--- config.mk ---
export PLATFORM = asap7
export DESIGN_NAME = ser_link_flat
export DESIGN_NICKNAME = d
export VERILOG_FILES = /design/src/rtl/ser_link_pkg.sv /design/src/rtl/ser_link_if.sv /design/src/rtl/ser_rx.sv /design/src/rtl/ser_link.sv /design/src/flat_wrapper.sv
export SDC_FILE = /design/constraint.sdc
export NUM_CORES = 1
export LEC_CHECK = 0
export BUFFER_PORTS_ARGS = -buffer_cell BUFx4_ASAP7_75t_R
export CORE_UTILIZATION = 40
export CORNER = BC
export DETAILED_ROUTE_END_ITERATION = 8
export PLACE_DENSITY = 0.63
export SLEW_MARGIN = 40
export SYNTH_ARGS = -nofsm -noshare
export SYNTH_HDL_FRONTEND = slang
export SYNTH_SLANG_ARGS = --single-unit
--- constraint.sdc ---
# times in ps, capacitances in fF
create_clock -name clk -period 320 [get_ports clk]
set_input_delay 16 -clock clk [delete_from_list [all_inputs] [get_ports clk]]
set_output_delay 16 -clock clk [all_outputs]
set_load 5 [all_outputs]
--- src/rtl/ser_link_pkg.sv ---
// ser_link_pkg: shared TX state encoding and parameter defaults for the serial link
package ser_link_pkg;
    localparam int DATA_W_DEF     = 8;
    localparam int MSB_FIRST_DEF  = 1;
    localparam int PARITY_EN_DEF  = 1;
    localparam int PARITY_ODD_DEF = 0;
    typedef enum logic [1:0] {IDLE, SHIFT, PARITY} tx_state_e;
endpackage

--- src/rtl/ser_link_if.sv ---
// ser_link_if: parallel load/send and received-word bundle of the serial link
interface ser_link_if import ser_link_pkg::*; #(parameter int DATA_W = DATA_W_DEF) ();
    logic [DATA_W-1:0] din;
    logic              load;
    logic              send;
    logic              busy;
    logic              ser_data;
    logic              ser_vld;
    logic              ser_last;
    logic [DATA_W-1:0] dout;
    logic              dout_vld;
    logic              par_err;
    modport master (
        output din, load, send,
        input  busy, ser_data, ser_vld, ser_last, dout, dout_vld, par_err
    );
    modport slave (
        input  din, load, send,
        output busy, ser_data, ser_vld, ser_last, dout, dout_vld, par_err
    );
endinterface

--- src/rtl/ser_rx.sv ---
// ser_rx: deserialises a frame, checks parity and presents the word with a one-cycle valid
module ser_rx import ser_link_pkg::*; #(
    parameter int DATA_W     = DATA_W_DEF,
    parameter int MSB_FIRST  = MSB_FIRST_DEF,
    parameter int PARITY_EN  = PARITY_EN_DEF,
    parameter int PARITY_ODD = PARITY_ODD_DEF
) (
    input  logic              clk,
    input  logic              rst,
    input  logic              ser_data,
    input  logic              ser_vld,
    input  logic              ser_last,
    output logic [DATA_W-1:0] dout,
    output logic              dout_vld,
    output logic              par_err
);
    localparam int CW = $clog2(DATA_W + 2);
    logic [CW-1:0]     cnt_q, cnt_d;
    logic [DATA_W-1:0] sh_q, sh_d, sh_in, dout_q, dout_d;
    logic              vld_q, vld_d, err_q, err_d, is_data, frame_end;
    always_comb begin
        is_data   = cnt_q < CW'(DATA_W);
        frame_end = ser_vld && ser_last;
        sh_in     = MSB_FIRST != 0 ? {sh_q[DATA_W-2:0], ser_data} : {ser_data, sh_q[DATA_W-1:1]};
        sh_d      = ser_vld && is_data ? sh_in : sh_q;
        // a gap in ser_vld discards the partial frame by restarting the count
        cnt_d     = ser_vld && !ser_last ? cnt_q + 1'b1 : '0;
        dout_d    = frame_end ? (PARITY_EN != 0 ? sh_q : sh_in) : dout_q;
        vld_d     = frame_end;
        err_d     = frame_end && PARITY_EN != 0 && (ser_data != (^sh_q ^ (PARITY_ODD != 0)));
    end
    always_ff @(posedge clk) begin
        if (rst) begin
            cnt_q  <= '0;
            sh_q   <= '0;
            dout_q <= '0;
            vld_q  <= 1'b0;
            err_q  <= 1'b0;
        end else begin
            cnt_q  <= cnt_d;
            sh_q   <= sh_d;
            dout_q <= dout_d;
            vld_q  <= vld_d;
            err_q  <= err_d;
        end
    end
    assign dout     = dout_q;
    assign dout_vld = vld_q;
    assign par_err  = err_q;
endmodule

--- src/rtl/ser_link.sv ---
// ser_link: double-buffered serialiser with optional parity feeding an on-chip receiver
module ser_link import ser_link_pkg::*; #(
    parameter int DATA_W     = DATA_W_DEF,
    parameter int MSB_FIRST  = MSB_FIRST_DEF,
    parameter int PARITY_EN  = PARITY_EN_DEF,
    parameter int PARITY_ODD = PARITY_ODD_DEF
) (
    input logic       clk,
    input logic       rst,
    ser_link_if.slave bus
);
    localparam int CW = $clog2(DATA_W);
    tx_state_e         state_q, state_d;
    logic [DATA_W-1:0] hold_q, hold_d, shift_q, shift_d;
    logic [CW-1:0]     cnt_q, cnt_d;
    logic              hold_vld_q, hold_vld_d, par_q, par_d, start, last_data;
    always_ff @(posedge clk) begin
        if (rst) begin
            state_q    <= IDLE;
            hold_q     <= '0;
            hold_vld_q <= 1'b0;
            shift_q    <= '0;
            cnt_q      <= '0;
            par_q      <= 1'b0;
        end else begin
            state_q    <= state_d;
            hold_q     <= hold_d;
            hold_vld_q <= hold_vld_d;
            shift_q    <= shift_d;
            cnt_q      <= cnt_d;
            par_q      <= par_d;
        end
    end
    // a load coinciding with send feeds the new word straight into the frame
    always_comb begin
        hold_d     = bus.load ? bus.din : hold_q;
        start      = bus.send && (bus.load || hold_vld_q) && state_q == IDLE;
        last_data  = state_q == SHIFT && cnt_q == CW'(DATA_W - 1);
        hold_vld_d = !start && (bus.load || hold_vld_q);
        shift_d    = start ? hold_d :
                     state_q != SHIFT ? shift_q :
                     MSB_FIRST != 0 ? {shift_q[DATA_W-2:0], 1'b0} : {1'b0, shift_q[DATA_W-1:1]};
        cnt_d      = state_q == SHIFT && !last_data ? cnt_q + 1'b1 : '0;
        par_d      = start ? ^hold_d ^ (PARITY_ODD != 0) : par_q;
        state_d    = state_q == IDLE  ? (start ? SHIFT : IDLE) :
                     state_q == SHIFT ? (last_data ? (PARITY_EN != 0 ? PARITY : IDLE) : SHIFT) :
                     IDLE;
    end
    always_comb begin
        bus.busy     = state_q != IDLE;
        bus.ser_vld  = state_q != IDLE;
        bus.ser_data = state_q == SHIFT ? (MSB_FIRST != 0 ? shift_q[DATA_W-1] : shift_q[0]) :
                       state_q == PARITY && par_q;
        bus.ser_last = state_q == PARITY || (last_data && PARITY_EN == 0);
    end
    ser_rx #(
        .DATA_W    (DATA_W),
        .MSB_FIRST (MSB_FIRST),
        .PARITY_EN (PARITY_EN),
        .PARITY_ODD(PARITY_ODD)
    ) u_rx (
        .clk     (clk),
        .rst     (rst),
        .ser_data(bus.ser_data),
        .ser_vld (bus.ser_vld),
        .ser_last(bus.ser_last),
        .dout    (bus.dout),
        .dout_vld(bus.dout_vld),
        .par_err (bus.par_err)
    );
endmodule
--- src/flat_wrapper.sv ---
// flat-port wrapper written by rule: the top's interface ports become plain ports
module ser_link_flat import ser_link_pkg::*;
#(
    parameter int DATA_W     = DATA_W_DEF,
    parameter int MSB_FIRST  = MSB_FIRST_DEF,
    parameter int PARITY_EN  = PARITY_EN_DEF,
    parameter int PARITY_ODD = PARITY_ODD_DEF
)
  (clk, rst, bus_din, bus_load, bus_send, bus_busy, bus_ser_data, bus_ser_vld, bus_ser_last, bus_dout, bus_dout_vld, bus_par_err);
  ser_link_if #(.DATA_W(DATA_W)) bus_i ();
  input logic clk;
  input logic rst;
  input wire logic [$bits(bus_i.din)-1:0] bus_din;
  input wire logic [$bits(bus_i.load)-1:0] bus_load;
  input wire logic [$bits(bus_i.send)-1:0] bus_send;
  output wire logic [$bits(bus_i.busy)-1:0] bus_busy;
  output wire logic [$bits(bus_i.ser_data)-1:0] bus_ser_data;
  output wire logic [$bits(bus_i.ser_vld)-1:0] bus_ser_vld;
  output wire logic [$bits(bus_i.ser_last)-1:0] bus_ser_last;
  output wire logic [$bits(bus_i.dout)-1:0] bus_dout;
  output wire logic [$bits(bus_i.dout_vld)-1:0] bus_dout_vld;
  output wire logic [$bits(bus_i.par_err)-1:0] bus_par_err;
  assign bus_i.din = bus_din;
  assign bus_i.load = bus_load;
  assign bus_i.send = bus_send;
  assign bus_busy = bus_i.busy;
  assign bus_ser_data = bus_i.ser_data;
  assign bus_ser_vld = bus_i.ser_vld;
  assign bus_ser_last = bus_i.ser_last;
  assign bus_dout = bus_i.dout;
  assign bus_dout_vld = bus_i.dout_vld;
  assign bus_par_err = bus_i.par_err;
  ser_link #(.DATA_W(DATA_W), .MSB_FIRST(MSB_FIRST), .PARITY_EN(PARITY_EN), .PARITY_ODD(PARITY_ODD)) u_core (.clk(clk), .rst(rst), .bus(bus_i));
endmodule
Word-level counts from Yosys, hierarchy flattened
Cells that the tools add are included.
{"block": "totals", "elab_cells": 50, "register_bits": 45, "out_inout_bits": 14}
{"block": "op_classes", "n_reduce_logical": 20, "eq_ne": 6, "n_mux": 8, "bitwise": 2, "n_addsub": 2, "order_cmp": 1}
{"operator": "$mux 8", "count": 3}
{"operator": "$reduce_xor 8->1", "count": 2}
{"operator": "$logic_and 1x1->1", "count": 10}
{"operator": "$mux 2", "count": 3}
{"operator": "$add 4x1->4 const B", "count": 1}
{"operator": "$lt 4x4->1 const B", "count": 1}
{"operator": "$ne 2x1->1 const B", "count": 2}
{"operator": "$reduce_or 2->1", "count": 2}
{"operator": "$add 3x1->3 const B", "count": 1}
{"operator": "$eq 3x3->1 const B", "count": 1}
{"operator": "$logic_not 1->1", "count": 3}
{"operator": "$eq 2x1->1 const B", "count": 1}
{"operator": "$eq 2x2->1 const B", "count": 1}
{"operator": "$logic_not 2->1", "count": 1}
{"operator": "$mux 1", "count": 2}
{"operator": "$not 1->1", "count": 2}
{"operator": "$reduce_bool 2->1", "count": 1}
{"operator": "$logic_or 1x1->1", "count": 1}
{"operator": "$ne 1x1->1", "count": 1}

Depth between registers and ports, before layout
Gate-level depths: netlist of run 1.
{"block": "depth", "ltp_word": 6, "mapped_depth": 7}

Cells and area by module
From an unflattened synthesis of run 1, not the netlist that was laid out.
{"block": "unflattened", "cells_unflattened": 240, "area_unflattened_um2": 33.213}
{"mod": "ser_link", "seq_area_each_um2": 6.707, "cells_per_inst": 142, "n_inst": 1, "area_each_um2": 19.596}
{"mod": "ser_rx", "seq_area_each_um2": 6.415, "cells_per_inst": 98, "n_inst": 1, "area_each_um2": 13.618}

Worst setup path before layout of run 1
OpenSTA, ideal clock, no wires.
{"block": "synth_path", "path_kind": "flip-flop to flip-flop", "start": "register u_core.state_q[1]", "end": "register u_core.shift_q[6]", "period_less_slack_ps": 165.8, "arrival_ps": 150.6, "path_slack_ps": 154.2, "path_stages_with_launch": 8, "required_time_ps": 304.8, "n_path_buf": 2, "cell_sequence": "DFFHQNx1 > BUFx3 > AND3x2 > OAI21x1 > BUFx3 > OA22x2 > OA21x2 > NOR2x1"}
{"block": "synth_between", "elab_chain_len": 3, "elab_cells_between_ends": 5}
{"item": "start: declaration", "line": "ser_link.sv:13", "text": "tx_state_e state_q, state_d;"}
{"item": "start signal: assignment", "line": "ser_link.sv:26", "text": "state_q <= state_d;"}
{"item": "$logic_not 2->1", "line": "ser_link.sv:37", "text": "start = bus.send && (bus.load || hold_vld_q) && state_q == IDLE;"}
{"item": "$logic_and 1x1->1", "line": "ser_link.sv:37"}
{"item": "$ne 2x1->1 (no line) or $mux 8 (tied branches)"}
{"item": "end signal: assignment", "line": "ser_link.sv:29", "text": "shift_q <= shift_d;"}
{"item": "end: declaration", "line": "ser_link.sv:14", "text": "logic [DATA_W-1:0] hold_q, hold_d, shift_q, shift_d;"}
Several ways; a longest one is shown, not always the timed one.
A chain may end at the register's enable or synchronous reset.

Worst setup path after layout of run 1
{"block": "layout_path", "start": "register u_core.state_q[0]", "end": "output port bus_ser_data"}
{"block": "layout_between", "elab_chain_len": 3, "elab_cells_between_ends": 4}
{"item": "$eq 2x2->1", "line": "ser_link.sv:53", "text": "state_q == PARITY && par_q;"}
{"item": "$logic_and 1x1->1", "line": "ser_link.sv:53"}
{"item": "$mux 1 (*)", "line": "ser_link.sv:52", "text": "bus.ser_data = state_q == SHIFT ? (MSB_FIRST != 0 ? shift_q[DATA_W-1] : shift_q[0]) :"}
{"item": "end: declaration", "line": "flat_wrapper.sv:17", "text": "output wire logic [$bits(bus_i.ser_data)-1:0] bus_ser_data;"}
Every way passes the cells marked *; elsewhere a longest branch is shown, timed or not.

==> reports/metrics.cfg, run 1 <==
[finish]
drive_above_1_share=0.4324
utilization=0.4761
final_common_cell=DFFHQNx1
diodes=0
finalNonFillerCells=323
layout_common_cells=DFFHQNx1, INVx1, BUFx4, OA211x2, NOR2x1
fillers=411
area_growth_pct=14.12
final_net_count=270

[clock_network]
ctsRootBufferMaster=BUFx2
cts_inserted_buffers=5
cts_tree=done
cts_buffer_depth=2
cts_resized=0
clock_latency_ps=42
holdBufCountCts=1
cts_sinks=45
postCtsSetupBuffers=0
clk_pin_slew_ps=34
h-tree-depth=2

[critical_path]
r2r-end=u_core.shift_q[2]
cp_max_fo=15
criticalPathCategory=reg -> out
start_kind=flip-flop
startpoint=u_core.state_q[0]
worstRegToRegCells=4
crit_required_ps=304
crit_arrival_ps=213
ff2ff_setup_slack_ps=109
reg2reg_from=u_core.state_q[0]
crit_path_end_kind=primary output

[floorplan]
io_pins=26
initial_core_util=0.4172
core-area_um2=76.98
chipHeight_um=10.96
die_w_um=10.96
die_area_um2=120.1
rows=32

[min_path]
hold_start=bus_din[4]
min_path_cells=4
min_to=u_core.hold_q[4]
hp-class=in -> reg

[flow_run]
cap_viol_max_count=0

[outcome]
status=finished, final reports clean

[placement]
place_worst_setup_slack_ps=108.8
portBuffers=25
hpwlAfterDp_um=350.2
gp_congestion=0.4985
place_inst=314

[global_route]
grt_max_degree=25
grt_pass1_wl_um=807
track_usage=0.05103
overflow=0
grt_pass1_vias=1825

[timing]
clock_skew_ps=5.734
fin_setup_tns_ps=0
min_period_ps=229.3
fin_crit_sh=0.7164
rsz0062_at_grt=false
timing.fmax_mhz=4362
slew_viol_final=0
setup_slack_ps=90.75
finalHoldViolations=0
tightestPinTransition_ps=95.69
hold_ws_ps=4.894
relSlewSlack=0.7010
setup_viol=0

[pwr]
p_leak_nw=23.86
net-switching-power_uw=127.0
p_clk_frac=0.351
power_frac_comb=0.193
ir_drop_mv=4.485
p_int_uw=387.7
power_frac_seq=0.456
p_per_area_nw_per_um2=14040
swShare=0.2467

[route]
first_iter_violations=32
route.detailed.drc=0
wire_per_inst_um=1.458
wl_um=471
detail-route-antenna-nets=0
via_count=1946
vias_per_cell=6.025
firstDrtPassIters=4

[synthesis]
synth_seq_cells=45
syn_inst=239
syn_nets=251
synth.distinct_cells=30
yosys_warnings=1
seq_area_frac_synth=0.4085
syn_area_um2=32.12
synth.avg_cell_area_um2=0.1344

==> kinds of logic after synthesis <==
family,share of synthesized area
AO/OA/AOI/OAI,0.2524
AND/OR/NAND/NOR,0.1934
flip-flops,0.4085
XOR/XNOR,0.06491
buffers and inverters,0.08080
==> worst max-delay path by stage <==
stage | to | cells past startpoint
floorplan | u_core.shift_q[6] | 7
global placement | u_core.shift_q[2] | 4
detailed placement | u_core.shift_q[2] | 4
CTS | bus_ser_data | 4
global route | bus_ser_data | 4
finish | bus_ser_data | 4
==> metrics by stage <==
step	power, mW	area, µm²
2_1_floorplan	0.3322	32.12
3_3_place_gp	0.3418	35.27
3_5_place_dp	0.3422	35.27
4_1_cts	0.5182	36.65
5_1_grt	0.5293	36.65
6_report	0.5147	36.65
==> area by class of cell <==
cell class / count / area [µm²] / area share
Clock buffer: 8 / 1.312 / 0.03580
Inverter: 30 / 1.327 / 0.03620
Multi-Input combinational cell: 150 / 16.40 / 0.4475
Sequential cell: 45 / 13.12 / 0.3580
Tap cell: 64 / 1.866 / 0.05091
Timing Repair Buffer: 26 / 2.624 / 0.07160
==> state kept, by name, summed over array words and instances, names as in the netlist <==
name	count
u_core.cnt_q	3
u_core.hold_vld_q	1
u_core.u_rx.par_err	1
u_core.u_rx.dout	8
u_core.u_rx.dout_vld	1
u_core.shift_q	8
u_core.hold_q	8
u_core.state_q	2
u_core.u_rx.cnt_q	4
u_core.par_q	1
u_core.u_rx.sh_q	8
==> metal layers <==
layer | routed length, µm | GRT usage | part of all wire
M3 | 207 | 0.09378 | 0.44
M4 | 34 | 0.01894 | 0.072
M5 | 13 | 0.01760 | 0.028
M7 | 0 | 0 | 0
M2 | 215 | 0.1197 | 0.46
M6 | 0 | 0 | 0
==> power by group through the flow <==
stage	sequential [mW]	combinational, mW	clock (mW)
floorplan	0.240	0.0923	0
global placement	0.243	0.0991	0
detailed placement	0.243	0.0994	0
CTS	0.235	0.0999	0.184
global route	0.235	0.104	0.190
finish	0.234	0.0994	0.181
==> synthesized netlist by cell type (all sizes together) <==
| library cell | n | share of area |
|---|---|---|
| NAND2 | 13 | 0.039 |
| INV | 30 | 0.041 |
| OA22 | 5 | 0.023 |
| DFFHQN | 45 | 0.41 |
| OR2 | 4 | 0.011 |
| AO21 | 17 | 0.046 |
| OA31 | 1 | 0.0068 |
| AO22 | 2 | 0.0082 |
| OR3 | 3 | 0.0082 |
| BUF | 14 | 0.039 |
| OA21 | 15 | 0.048 |
| OA211 | 20 | 0.073 |
| AO211 | 1 | 0.0073 |
| AND3 | 9 | 0.025 |
| XOR2 | 7 | 0.035 |
| XNOR2 | 6 | 0.030 |
| NOR3 | 2 | 0.010 |
| OAI21 | 3 | 0.011 |
| AO221 | 1 | 0.0045 |
| AND2 | 14 | 0.038 |
| NOR2 | 21 | 0.059 |
| OR4 | 1 | 0.0032 |
| AOI211 | 3 | 0.016 |
| OAI22 | 2 | 0.0091 |
==> worst max-delay path, cell delays in order, from the launching register on <==
cell,delay (ps)
DFFHQNx1,74
INVx1,26
AND3x1,29
OR2x2,19
BUFx4,21
No activity file was read; power rests on OpenSTA's default activity.
==> inputs of run 2 (changes only) <==
clock period = 230 ps   (was 320 ps; I/O delays follow)
==> reports/metrics.cfg, run 2 (synthesis gave the netlist of run 1 again) <==
[route]
route.detailed.drc=0
via_count=1922
vias_per_cell=5.878
detail-route-antenna-nets=0
wl_m2_um=216
first_iter_violations=46
wl_um=459
wire_per_inst_um=1.404
firstDrtPassIters=2
wl_m4_um=23
wl_m3_um=206

[timing]
finalHoldViolations=0
setup_viol=0
timing.fmax_mhz=4982
fin_crit_sh=0.8728
min_period_ps=200.7
setup_slack_ps=29.26
rsz0062_at_grt=false
relSlewSlack=0.7071
tightestPinTransition_ps=93.74
slew_viol_final=0
clock_skew_ps=3.988
fin_setup_tns_ps=0

[flow_run]
cap_viol_max_count=0

[clock_network]
postCtsSetupBuffers=0
cts_inserted_buffers=5
cts_buffer_depth=2
clk_pin_slew_ps=31
cts_tree=done
cts_sinks=45
ctsRootBufferMaster=BUFx2
clock_latency_ps=41
cts_resized=0
h-tree-depth=2

[floorplan]
core-area_um2=76.98
chipHeight_um=10.96
die_w_um=10.96
die_area_um2=120.1
rows=32
initial_core_util=0.4172
io_pins=26

[critical_path]
crit_required_ps=219
reg2reg_from=u_core.state_q[1]
ff2ff_setup_slack_ps=52
start_kind=flip-flop
startpoint=u_core.state_q[1]
r2r-end=u_core.shift_q[1]
crit_path_end_kind=primary output
crit_arrival_ps=189
criticalPathCategory=reg -> out
cp-endpoint=bus_ser_last
cp_max_fo=10
worstRegToRegCells=5

[global_route]
grt_max_degree=25
track_usage=0.04927
overflow=0
grt_pass1_vias=1856
grt_pass1_wl_um=794

[placement]
place_worst_setup_slack_ps=49.16
place_inst=316
hpwlAfterDp_um=347.2
portBuffers=25
dpl_cell_area_um2=35.44
gp_congestion=0.5134

[finish]
diodes=0
fillers=404
fin_area_um2=36.41
area_growth_pct=13.34
layout_common_cells=DFFHQNx1, INVx1, BUFx4, OA211x2, NOR2x1
final_net_count=274
final_common_cell=DFFHQNx1
finalNonFillerCells=327
drive_above_1_share=0.4411

[pwr]
p_leak_nw=23.52
finalPower_uw=630.0
ir_drop_mv=4.092
p_per_area_nw_per_um2=17300

[outcome]
status=finished, final reports clean

[min_path]
hp-class=in -> reg

run 2: cell types whose count changed in the layout (fill, tap and decap cells not counted), sizes merged:
cell  change
INV       +2
BUF       +2
run 2: metrics by stage:
step,hold WS [ps],utilization
after floorplan,25.54,-
after CTS,0.8466,0.4729
after detailed placement,43.92,0.4604
after global placement,42.77,0.4604
final,1.625,0.4729
after global routing,0.5725,0.4729
run 2: worst min path at each step:
stage,startpoint,end,slack [ps],cells past startpoint
6_report,bus_din[7],u_core.hold_q[7],2,4
5_1_grt,bus_din[7],u_core.hold_q[7],0.6,4
4_1_cts,bus_din[7],u_core.hold_q[7],0.8,4
3_5_place_dp,rst,u_core.hold_q[4],44,2
3_3_place_gp,rst,u_core.shift_q[1],43,2
2_1_floorplan,bus_din[5],u_core.hold_q[5],26,3
run 2: per-layer routing:
layer / vias to the layer above / part of all wire / GRT usage
M4: 17 / 0.050 / 0.01462
M1: 840 / - / -
M6: 0 / 0 / 0
M7: - / 0 / 0
M3: 52 / 0.45 / 0.09225
M5: 0 / 0.028 / 0.01829
M2: 1013 / 0.47 / 0.1157
run 2: final cells by class:
class,count,area (µm²),area share
clock buffers,6,0.5978,0.01642
clock inverters,2,0.1458,0.004005
inverters,30,1.327,0.03644
multi-input cells,150,16.40,0.4505
flip-flops and latches,45,13.12,0.3604
well taps,64,1.866,0.05126
repair buffers,30,2.945,0.08090
run 2: timing repair:
item,in CTS,in global routing
hold endpoints to repair,13,0
endpoints found under the setup margin,0,0
hold buffers,3,0
run 2: power breakdown:
group          switching, mW  total, mW  leakage, nW  internal, mW
combinational         0.0660      0.142         15.6        0.0761
clock                  0.100      0.164        0.544        0.0643
sequential           0.00961      0.323         7.36         0.314
total                  0.176      0.630         23.5         0.454
run 2: worst max-delay path, cell delays in order, from the launching register on:
cell and delay, ps:
DFFHQNx1 55, INVx1 13, BUFx3 21, NAND2x1 25, INVx1 9, BUFx4 23
